==> src/rtl/mem_arbiter.sv <==
// Two-port arbiter: instruction fetch and load/store share one single-port word memory.
// Data port wins by default; a starvation counter forces fetch through after STARVE_LIMIT denials.
module mem_arbiter #(
  parameter int STARVE_LIMIT = 4,
  parameter int CNT_W        = 4
) (
  input  logic        clk,
  input  logic        resetn,

  input  logic        i_req,
  input  logic [31:0] i_addr,
  output logic        i_gnt,
  output logic        i_rvalid,
  output logic [31:0] i_rdata,

  input  logic        d_req,
  input  logic        d_we,
  input  logic [31:0] d_addr,
  input  logic [31:0] d_wdata,
  output logic        d_gnt,
  output logic        d_rvalid,
  output logic [31:0] d_rdata,

  output logic [31:0] mem_address,
  output logic [31:0] mem_data_in,
  output logic        mem_we,
  input  logic [31:0] mem_data_out
);

  localparam logic [CNT_W-1:0] LIMIT   = CNT_W'(STARVE_LIMIT);
  localparam logic [CNT_W-1:0] CNT_MAX = '1;

  logic [CNT_W-1:0] starve_cnt;
  logic             force_i;

  always_comb begin
    force_i = i_req & (starve_cnt >= LIMIT);
    d_gnt   = d_req & ~force_i;
    i_gnt   = i_req & ~d_gnt;
  end

  // Idle cycles present the fetch address so the memory only performs a harmless read.
  assign mem_address = d_gnt ? d_addr : i_addr;
  assign mem_data_in = d_wdata;
  assign mem_we      = d_gnt & d_we & resetn;

  always_ff @(posedge clk or negedge resetn) begin
    if (!resetn) begin
      starve_cnt <= '0;
    end else if (!i_req || i_gnt) begin
      starve_cnt <= '0;
    end else if (d_gnt && (starve_cnt != CNT_MAX)) begin
      starve_cnt <= starve_cnt + 1'b1;
    end
  end

  always_ff @(posedge clk or negedge resetn) begin
    if (!resetn) begin
      i_rvalid <= 1'b0;
      i_rdata  <= '0;
    end else begin
      i_rvalid <= i_gnt;
      if (i_gnt) begin
        i_rdata <= mem_data_out;
      end
    end
  end

  // Stores acknowledge through d_rvalid but leave the last load data in place.
  always_ff @(posedge clk or negedge resetn) begin
    if (!resetn) begin
      d_rvalid <= 1'b0;
      d_rdata  <= '0;
    end else begin
      d_rvalid <= d_gnt;
      if (d_gnt && !d_we) begin
        d_rdata <= mem_data_out;
      end
    end
  end

endmodule

==> config.mk <==
export PLATFORM = asap7
export DESIGN_NAME = mem_arbiter
export DESIGN_NICKNAME = d
export VERILOG_FILES = /design/src/rtl/mem_arbiter.sv
export SDC_FILE = /design/constraint.sdc
export NUM_CORES = 1
export LEC_CHECK = 0
export BUFFER_PORTS_ARGS = -buffer_cell BUFx2_ASAP7_75t_R
export CAP_MARGIN = 5
export CELL_PAD_IN_SITES_DETAIL_PLACEMENT = 2
export CELL_PAD_IN_SITES_GLOBAL_PLACEMENT = 2
export CORE_MARGIN = 2.5
export CORE_UTILIZATION = 25
export CORNER = BC
export CTS_CLUSTER_DIAMETER = 40
export DETAILED_ROUTE_END_ITERATION = 7
export HOLD_SLACK_MARGIN = 15.0
export PLACE_DENSITY = 0.84
export SYNTH_ARGS = -nofsm -noshare
export SYNTH_HDL_FRONTEND = slang
export SYNTH_SLANG_ARGS = --single-unit
==> constraint.sdc <==
# times in ps, capacitances in fF
create_clock -name clk -period 210 [get_ports clk]
set_input_delay 31.5 -clock clk [delete_from_list [all_inputs] [get_ports clk]]
set_output_delay 31.5 -clock clk [all_outputs]
set_load 0.5 [all_outputs]
-- Word-level counts from Yosys, hierarchy flattened
Cells that the tools add are included.
- eq/ne operators: 1
- order comparisons: 1
- reductions and logical operators: 6
- $add $sub $neg: 1
- bitwise logic cells: 7
- muxes and demuxes: 3
- operator list (operator ; number):
    32-bit two-way mux ; 1
    4-bit two-way mux ; 2
    1-bit AND ; 5
    4-bit by 1-bit adder with 4-bit output (second input constant) ; 1
    4-bit by 3-bit greater-or-equal comparator with 1-bit output (second input constant) ; 1
    4-bit inequality test (second input constant) ; 1
    1-bit logical AND ; 2
    1-bit logical NOT ; 2
    1-bit inverter ; 2
    2-bit nonzero test ; 1
    1-bit logical OR ; 1
- input port bits: 133
- output and inout bits: 133
- logic and storage cells: 24
- bits in registers: 70

-- Depth between registers and ports, before layout
Gate-level depths: netlist of run 1.
- word-level depth: 8
- mapped depth: 6
- depth with buffers taken out: 5

-- Worst setup path before layout of run 1
No wires, ideal clock.
- path kind: register to output
- start point: register starve_cnt[2]
- end point: output port mem_address[10]
- path buffers: 1
- data arrival time: 141.2 ps
- cell stages (with the launch flop): 7
- slack: 37.3 ps
- data required time: 178.5 ps
- cells stage by stage: DFFASRHQNx1 INVx2 AO21x2 INVx3 BUFx6f AND2x2 AO21x2
- longest elaborated chain between the ends: 5
- RTL lines (what ; line ; RTL):
    start, declared ; 33 ; logic [CNT_W-1:0] starve_cnt;
    start signal, assigned ; 53 ; starve_cnt <= starve_cnt + 1'b1;
    4-bit by 3-bit greater-or-equal comparator with 1-bit output ; 37 ; force_i = i_req & (starve_cnt >= LIMIT);
    1-bit AND ; 37 ;
    1-bit inverter ; 38 ; d_gnt = d_req & ~force_i;
    1-bit AND ; 38 ;
    32-bit two-way mux ; 43 ; assign mem_address = d_gnt ? d_addr : i_addr;
    end, declared ; 24 ; output logic [31:0] mem_address,
Every way passes these cells.

-- Worst setup path after layout of run 1
- start point: register starve_cnt[2]
- end point: output port mem_address[9]
The elaborated chain is that of the path after synthesis.

==> flow_metrics.tcl, run 1 <==
set metrics [dict create \
    synth_cell_types 21 \
    cp_max_fo 5 \
    path_clk_slew_ps 18 \
    ys_seq_area_share_pct 49.6 \
    swShare_pct 30.4 \
    r2r_start "starve_cnt[2]$_DFF_PN0_" \
    cts.root.buffer_cell "BUFx4" \
    drt_pass1_iterations 4 \
    syn_inst 393 \
    dp_hpwl_um 1590 \
    intPower_mw 0.924 \
    wl_per_cell_um 2.68 \
    hold_class "in -> reg" \
    switching_power_mw 0.403 \
    violations "setup timing" \
    finalWorstSetupSlack_ps -20.7 \
    p_per_area_mw_per_mm2 16600 \
    rrSetupSlack_ps 11 \
    pwr-share-seq_pct 38.7 \
    synthTopCellsByArea "DFFASRHQNx1 (50%), AND2x2 (10%), OA21x2 (6.6%), AO21x2 (5.8%), AO21x1 (5.6%)" \
    synth_top_area_share_pct 49.6 \
    fin_nets 852 \
    syn_to_final_growth_pct 51.9 \
    grt_max_degree 69 \
    fin_crit_sh_pct 110 \
    p_leak_nw 42.3 \
    yosysTopAreaCell "DFFASRHQNx1" \
    cts_made_buffers 9 \
    path_class "reg -> out" \
    irDropWorstVdd_mv 3.60 \
    track_usage_pct 6.85 \
    pwr-share-comb_pct 31.9 \
    dieArea_um2 381 \
    htreeDepth 3 \
    setup.worst_path.start "starve_cnt[2]$_DFF_PN0_" \
    drive_above_1_share_pct 61.7 \
    synth.avg_cell_area_um2 0.134 \
    cp_slowest_cell "DFFASRHQNx1" \
    start_util_pct 25.5 \
    gp_congestion 0.566 \
    r2r_end "i_rdata[28]$_DFFE_PN0P_" \
    num_rows 53 \
    cts_buffer_depth 2 \
    finClkSkew_ps 2.70 \
    finalHoldWorstSlack_ps 20.6 \
    endpoint "mem_address[9]" \
    setup_viol 34 \
    crit_chain "INVx2 > AO21x2 > BUFx6f > INVx6 > AND2x4 > AO21x2 > BUFx3" \
    drtIter0Drc 113 \
    cp_common_cell "AO21x2" \
    vias 4798 \
    slew_headroom_pct 59.3 \
    slew_viol_final 0 \
    tritoncts "built" \
    io_pins 266 \
    rsz0062_at_grt "yes" \
    worstSetupEndpointType "output port" \
    insertion_delay_ps 47 \
    grt_pass1_vias 5033 \
    worst_ep_required_time_ps 179 \
    syn_area_um2 52.8 \
    grt_pass1_wl_um 3170 \
    io_buffers 201 \
    status "complete, but fails checks" \
    core_area_um2 207 \
    yosysWarningCount 1 \
    rr_worst_depth 6 \
    synth_seq_cells 69 \
    vias_per_cell 5.78 \
    hold_violations 0 \
    cp_data_arrival_time_ps 199 \
    die_h_um 19.5 \
    drc_errors 0 \
    clkSinkCount 69 \
    grt_remaining_overflow 0 \
    worstMarginPinSlew_ps 130 \
    postLayoutCellArea_um2 80.2 \
    clock.fmax_ghz 4.34 \
    num_antenna_cells 0 \
    layout_min_cycle_time_ps 231 \
    hold_start "mem_data_out[2]" \
    drt_wl_total_um 2220 \
    dpl-instance-area_um2 69.4 \
    crit_path_max_incr_delay_ps 48 \
    final_antenna_net_count 0 \
    die_x_um 19.5 \
    p_clk_share_pct 29.5 \
    start_kind "register" \
    maxCapViolCount 0 \
]
[timing repair]
| item | in CTS | in global routing |
|---|---|---|
| setup buffers | 7 | 5 |
| cloned | 6 | 1 |
| setup endpoints to repair | 35 | 37 |
| resized for setup | 32 | 28 |
| endpoints found under the hold margin | 98 | 0 |
| hold buffers | 73 | 0 |
| pin swaps | 1 | 2 |
[layout make-up]
class / count / area, µm²
Timing Repair Buffer: 292 / 22.4
Timing Repair inverter: 6 / 0.627
Tie cell: 69 / 3.02
Fill cell: 1343 / 127
Clock inverter: 4 / 0.335
Multi-Input combinational cell: 201 / 19.7
Sequential cell: 69 / 26.2
Clock buffer: 12 / 1.56
Tap cell: 106 / 3.09
Inverter: 71 / 3.27
[state kept, by name, summed over array words and instances, names as in the netlist]
signal,count
i_rdata,32
i_rvalid,1
d_rvalid,1
d_rdata,32
starve_cnt,3
[cells in the final DEF (no fill, tap or decap)]
cell type    instances
BUFx2              258
DFFASRHQNx1         69
TIEHIx1             69
INVx1               68
AND2x2              46
AO21x1              34
OA21x2              34
NAND2x1             32
AO21x2              30
BUFx3               25
AND2x4              16
BUFx4                9
BUFx6f               7
INVx6                4
INVx5                4
AND4x1               3
OR2x2                2
INVx3                2
BUFx12               2
INVx4                2
INVx2                1
NOR2x1               1
XOR2x2               1
AND3x1               1
AO211x2              1
BUFx8                1
BUFx12f              1
BUFx4f               1
[per-layer routing]
layer	GRT usage [%]	vias to the layer above	wire (µm)
M7	0	-	0
M6	0.0945	0	1
M5	3.02	12	129
M4	7.46	135	447
M3	12.8	342	979
M2	10.8	2560	664
M1	-	1749	-
[synthesized netlist by cell type]
cell type	count
INVx1	68
AND2x2	62
TIEHIx1	1
AO211x2	1
BUFx2	40
NOR2x1	1
BUFx12f	2
OR2x2	2
AND3x1	1
AO21x2	30
AND4x1	3
BUFx4f	3
BUFx3	1
INVx3	2
XOR2x2	1
INVx2	1
AO21x1	34
DFFASRHQNx1	69
OA21x2	34
NAND2x1	32
BUFx6f	5
[power groups by stage]
stage / Clock, mW / Sequential [mW] / Combinational, mW
final: 0.391 / 0.514 / 0.423
after global routing: 0.413 / 0.516 / 0.448
after CTS: 0.398 / 0.514 / 0.414
after detailed placement: 0 / 0.524 / 0.366
after global placement: 0 / 0.523 / 0.359
after floorplan: 0 / 0.520 / 0.211
[worst max-delay path, delay by kind of cell (launching register included)]
family	cells	cell delay [ps]
AO/OA/AOI/OAI	2	36
buffers and inverters	4	49
flip-flops	1	48
AND/OR/NAND/NOR	1	14
[how the worst min path moves through the flow]
stage                                   end  depth (start not counted)
floorplan            d_rdata[0]$_DFFE_PN0P_                          0
global placement     d_rdata[8]$_DFFE_PN0P_                          1
detailed placement   d_rdata[8]$_DFFE_PN0P_                          1
CTS                  i_rdata[5]$_DFFE_PN0P_                          4
finish               i_rdata[2]$_DFFE_PN0P_                          4
global route        i_rdata[22]$_DFFE_PN0P_                          4
[through the flow]
stage	util [%]	setup slack [ps]	setup TNS, ps	cells	total power, mW
global placement	33.5	18.9	0	722	0.882
floorplan	-	37.3	0	461	0.731
finish	38.7	-20.7	-625	830	1.33
global route	38.7	-30.0	-900	830	1.38
detailed placement	33.5	14.4	0	722	0.891
CTS	38.0	-18.5	-568	824	1.33
[cells by family (layout without fill, tap and decap cells)]
family / Yosys count / count (layout) / synth area share (%)
flops: 69 / 69 / 49.6
simple gates: 101 / 101 / 16.8
buf+inv: 122 / 385 / 14.8
compound gates: 99 / 99 / 18.5
xor+xnor: 1 / 1 / 0.304
other cells: 1 / 69 / 0.0829
(Power assumes the default switching activity.)
==> run 2, diff against run 1 <==
--- a/config.mk
+++ b/config.mk
@@ -16,6 +16,7 @@
 export DETAILED_ROUTE_END_ITERATION = 7
 export HOLD_SLACK_MARGIN = 15.0
 export PLACE_DENSITY = 0.84
+export SKIP_LAST_GASP = 1
 export SYNTH_ARGS = -nofsm -noshare
 export SYNTH_HDL_FRONTEND = slang
 export SYNTH_SLANG_ARGS = --single-unit
==> flow_metrics.tcl, run 2 (same netlist as run 1, synthesis figures left out) <==
set metrics [dict create \
    num_antenna_cells 0 \
    m3_length_um 971 \
    start_kind "register" \
    gp_congestion 0.566 \
    fin_nets 852 \
    wl_per_cell_um 2.66 \
    p_per_area_mw_per_mm2 16600 \
    worstMarginPinSlew_ps 130 \
    fin_util_pct 38.6 \
    cp_common_cell "AO21x2" \
    dpl-instance-area_um2 69.4 \
    vias 4805 \
    dr_wl_m4_um 451 \
    cp_max_fo 5 \
    crit_path_max_incr_delay_ps 48 \
    worst_ep_required_time_ps 179 \
    drc_errors 0 \
    cts_buffer_depth 2 \
    grt_pass1_vias 5033 \
    mostFrequentLayoutCell "BUFx2" \
    rsz0062_at_grt "yes" \
    status "complete, but fails checks" \
    io_pins 266 \
    cts.root.buffer_cell "BUFx4" \
    grt_pass1_wl_um 3170 \
    cts_made_buffers 9 \
    grt_remaining_overflow 0 \
    drive_above_1_share_pct 61.7 \
    irDropWorstVdd_mv 3.60 \
    drtIter0Drc 113 \
    worstHoldPathCells 4 \
    drt_wl_total_um 2210 \
    setup_viol 34 \
    die_h_um 19.5 \
    track_usage_pct 6.85 \
    finalWorstSetupSlack_ps -22.1 \
    violations "setup timing" \
    cp_data_arrival_time_ps 201 \
    finalSetupTns_ps -640 \
    hold_violations 0 \
    dp_hpwl_um 1590 \
    m2Wirelength_um 655 \
    hold_class "in -> reg" \
    mostFrequentLayoutCells "BUFx2 (267), DFFASRHQNx1 (69), TIEHIx1 (69), INVx1 (68), AND2x2 (46)" \
    slew_viol_final 0 \
    crit_cells 7 \
    p_leak_nw 42.1 \
    clkSinkCount 69 \
    layout_min_cycle_time_ps 232 \
    postLayoutCellArea_um2 80.0 \
    setup.worst_path.start "starve_cnt[2]$_DFF_PN0_" \
    syn_to_final_growth_pct 51.7 \
    path_clk_slew_ps 18 \
    core_area_um2 207 \
    tritoncts "built" \
    num_rows 53 \
    grt_max_degree 69 \
    htreeDepth 3 \
    io_buffers 201 \
    maxCapViolCount 0 \
    worstSetupEndpointType "output port" \
    vias_per_cell 5.79 \
    hold_start "mem_data_out[2]" \
    path_delay_family "buffers and inverters" \
    clock.fmax_ghz 4.31 \
    insertion_delay_ps 47 \
    die_x_um 19.5 \
    r2r_start "starve_cnt[2]$_DFF_PN0_" \
    final_antenna_net_count 0 \
    largestRegisters "d_rdata x32, i_rdata x32, starve_cnt x3" \
    finClkSkew_ps 2.67 \
    start_util_pct 25.5 \
    path_class "reg -> out" \
    drt_pass1_iterations 4 \
    crit_chain "INVx2 > AO21x2 > BUFx6f > INVx6 > AND2x4 > AO21x2 > BUFx2" \
    cp_num_buf_inv 4 \
    fin_crit_sh_pct 111 \
    cp_slowest_cell "DFFASRHQNx1" \
    slew_headroom_pct 59.3 \
    rr_worst_depth 6 \
    dieArea_um2 381 \
]
[run 2: cell types whose count changed in the layout (fill, tap and decap cells not counted)]
cell	before	now
BUFx2	258	267
BUFx3	25	16
[run 2: repair_timing]
action | CTS | global route
endpoints found under the hold margin | 98 | 0
resized for setup | 32 | 19
pin swaps | 1 | 2
setup buffers | 7 | 5
setup endpoints to repair | 35 | 37
hold buffers | 73 | 0
cloned | 6 | 1
[run 2: final cells by class]
type,count,area [µm²]
clock buffers,12,1.56
clock inverters,4,0.335
fillers,1341,127
inverters,71,3.27
multi-input cells,201,19.7
flip-flops and latches,69,26.2
well taps,106,3.09
tie cells,69,3.02
repair buffers,292,22.3
repair inverters,6,0.627
[run 2: path summary, 6_finish.rpt]
kind	to	slack [ps]
max in group asynchronous	i_rdata[20]$_DFFE_PN0P_	120
min in group asynchronous	d_rdata[8]$_DFFE_PN0P_	33
worst max register to register	i_rdata[28]$_DFFE_PN0P_	10
worst min register to register	i_rdata[2]$_DFFE_PN0P_	48
worst max-delay path	mem_address[22]	-22
worst min-delay path	i_rdata[2]$_DFFE_PN0P_	21
[run 2: report_power, final]
part | internal, mW | total [mW] | switching, mW
sequential | 0.481 | 0.514 | 0.0328
clock | 0.199 | 0.391 | 0.192
combinational | 0.243 | 0.420 | 0.178
[run 2: worst register-to-register path, stage by stage, from the launching register on]
cell,delay [ps]
DFFASRHQNx1,48
BUFx3,18
AO21x2,21
BUFx3,19
BUFx4f,25
OR2x2,42
OA21x2,16
[run 2: routing by layer]
layer	part of all wire [%]	vias to the layer above	track usage, %
M1	-	1749	-
M2	30	2550	10.8
M3	44	359	12.8
M4	20	135	7.46
M5	5.8	12	3.02
M6	0.045	0	0.0945
M7	0	-	0
[run 2: per-stage QoR]
stage / hold WS (ps) / cells / setup WS (ps) / power [mW]
floorplan: 14.6 / 461 / 37.3 / 0.731
CTS: 17.7 / 824 / -18.5 / 1.33
detailed placement: 33.0 / 722 / 14.4 / 0.891
finish: 20.6 / 830 / -22.1 / 1.33
global placement: 32.3 / 722 / 18.9 / 0.882
global route: 17.1 / 830 / -29.8 / 1.37
==> run 3, diff against run 2 <==
--- a/config.mk
+++ b/config.mk
@@ -10,12 +10,12 @@
 export CELL_PAD_IN_SITES_DETAIL_PLACEMENT = 2
 export CELL_PAD_IN_SITES_GLOBAL_PLACEMENT = 2
 export CORE_MARGIN = 2.5
-export CORE_UTILIZATION = 25
+export CORE_UTILIZATION = 23
 export CORNER = BC
 export CTS_CLUSTER_DIAMETER = 40
 export DETAILED_ROUTE_END_ITERATION = 7
 export HOLD_SLACK_MARGIN = 15.0
-export PLACE_DENSITY = 0.84
+export PLACE_DENSITY = 0.78
 export SKIP_LAST_GASP = 1
 export SYNTH_ARGS = -nofsm -noshare
 export SYNTH_HDL_FRONTEND = slang
==> flow_metrics.tcl, run 3 (same netlist as run 1, synthesis figures left out) <==
set metrics [dict create \
    insertion_delay_ps 47 \
    path_class "reg -> out" \
    fin_nets 840 \
    hold_violations 0 \
    irDropWorstVdd_mv 3.40 \
    io_buffers 201 \
    pwr-share-seq_pct 40.8 \
    vias_per_cell 5.67 \
    cp_slowest_cell "DFFASRHQNx1" \
    dr_wl_m4_um 433 \
    num_antenna_cells 0 \
    cp_num_buf_inv 3 \
    drtIter0Drc 73 \
    grt_max_degree 38 \
    crit_chain "INVx2 > AO21x2 > BUFx10 > AO21x2 > BUFx2" \
    fin_crit_sh_pct 111 \
    dp_hpwl_um 1560 \
    final_antenna_net_count 0 \
    mostFrequentLayoutCells "BUFx2 (271), DFFASRHQNx1 (69), TIEHIx1 (69), INVx1 (68), AND2x2 (62)" \
    crit_path_max_incr_delay_ps 48 \
    wl_per_cell_um 2.52 \
    fin_cells 821 \
    finalSetupTns_ps -707 \
    worstMarginPinSlew_ps 112 \
    worstSetupEndpointType "output port" \
    fin_util_pct 34.5 \
    finalHoldWorstSlack_ps 17.3 \
    drc_errors 0 \
    num_rows 55 \
    start_util_pct 23.6 \
    core_area_um2 224 \
    maxCapViolCount 0 \
    setup_viol 34 \
    clock.fmax_ghz 4.28 \
    layout_min_cycle_time_ps 234 \
    cp_data_arrival_time_ps 202 \
    m3_length_um 850 \
    p_clk_share_pct 27.5 \
    dieArea_um2 406 \
    hold_class "in -> async" \
    gp_congestion 0.550 \
    clkSinkCount 69 \
    start_kind "register" \
    total_power_mw 1.26 \
    place_ws_ps 13.7 \
    finClkSkew_ps 2.49 \
    syn_to_final_growth_pct 46.4 \
    grt_remaining_overflow 0 \
    switching_power_mw 0.398 \
    htreeDepth 3 \
    pwr-share-comb_pct 31.6 \
    p_per_area_mw_per_mm2 16300 \
    top_layer "M6" \
    dp_cells 727 \
    cp_max_fo 32 \
    cts_made_buffers 9 \
    postLayoutCellArea_um2 77.2 \
    finalWorstSetupSlack_ps -23.9 \
    worst_ep_required_time_ps 179 \
    slew_headroom_pct 65.1 \
    status "complete, but fails checks" \
    cp_common_cell "AO21x2" \
    swShare_pct 31.6 \
    cts_buffer_depth 2 \
    drt_wl_total_um 2070 \
    mostFrequentLayoutCell "BUFx2" \
    die_x_um 20.1 \
    io_pins 266 \
    dpl-instance-area_um2 69.6 \
    violations "setup timing" \
    vias 4654 \
    p_leak_nw 38.8 \
    cts.root.buffer_cell "BUFx4" \
    tritoncts "built" \
    intPower_mw 0.859 \
    rsz0062_at_grt "yes" \
    slew_viol_final 0 \
    path_delay_family "compound AO/OA/AOI/OAI gates" \
    grt_pass1_wl_um 3020 \
    drive_above_1_share_pct 61.0 \
    grt_pass1_vias 4869 \
    path_clk_slew_ps 20 \
    track_usage_pct 6.08 \
    die_h_um 20.1 \
    m2Wirelength_um 656 \
    largestRegisters "d_rdata x32, i_rdata x32, starve_cnt x3" \
    drt_pass1_iterations 4 \
]
run 3: final cells by class:
cell class                 instances  area, µm²
clock buffer                      10       1.15
fill                            1391        146
timing repair buffer             284       21.1
tap                              110       3.21
inverter                          71       3.27
clock inverter                     5      0.423
tie                               69       3.02
multi-input combinational        201       18.8
sequential                        69       26.2
timing repair inverter             2      0.175
run 3: what timing repair did:
item | CTS | global route
pin swaps | 1 | 1
gates cloned | 2 | 0
setup buffers | 4 | 3
resized for setup | 9 | 1
hold buffers | 70 | 0
hold endpoints to repair | 92 | 0
setup endpoints to repair | 35 | 35
run 3: worst paths after layout:
check	start	endpoint	slack, ps	cells past startpoint
setup / recovery	starve_cnt[2]$_DFF_PN0_	mem_address[9]	-24	5
hold / removal	resetn	i_rdata[15]$_DFFE_PN0P_	17	3
setup reg to reg	starve_cnt[2]$_DFF_PN0_	i_rdata[28]$_DFFE_PN0P_	7	5
hold reg to reg	i_rdata[8]$_DFFE_PN0P_	i_rdata[8]$_DFFE_PN0P_	48	2
max in group asynchronous	resetn	d_rdata[28]$_DFFE_PN0P_	157	3
min in group clk	mem_data_out[2]	i_rdata[2]$_DFFE_PN0P_	19	4
run 3: power by group through the flow:
stage / registers [mW] / clock network (mW) / logic [mW]
floorplan: 0.520 / 0 / 0.211
global placement: 0.523 / 0 / 0.360
detailed placement: 0.524 / 0 / 0.365
CTS: 0.513 / 0.352 / 0.400
global route: 0.516 / 0.369 / 0.423
finish: 0.513 / 0.346 / 0.397
run 3: worst reg2reg max path, delay by kind of cell, from the launching register on:
| family | cells | stage delay (ps) |
|---|---|---|
| AND/OR/NAND/NOR | 1 | 59 |
| flip-flops | 1 | 48 |
| buffers and inverters | 2 | 46 |
| AO/OA/AOI/OAI | 2 | 38 |
run 3: per-layer routing:
metal  GRT usage [%]  vias up
M4              6.78      112
M2              10.2     2469
M3              10.8      329
M6             0.162        0
M7                 0        -
M1                 -     1724
M5              2.38       20
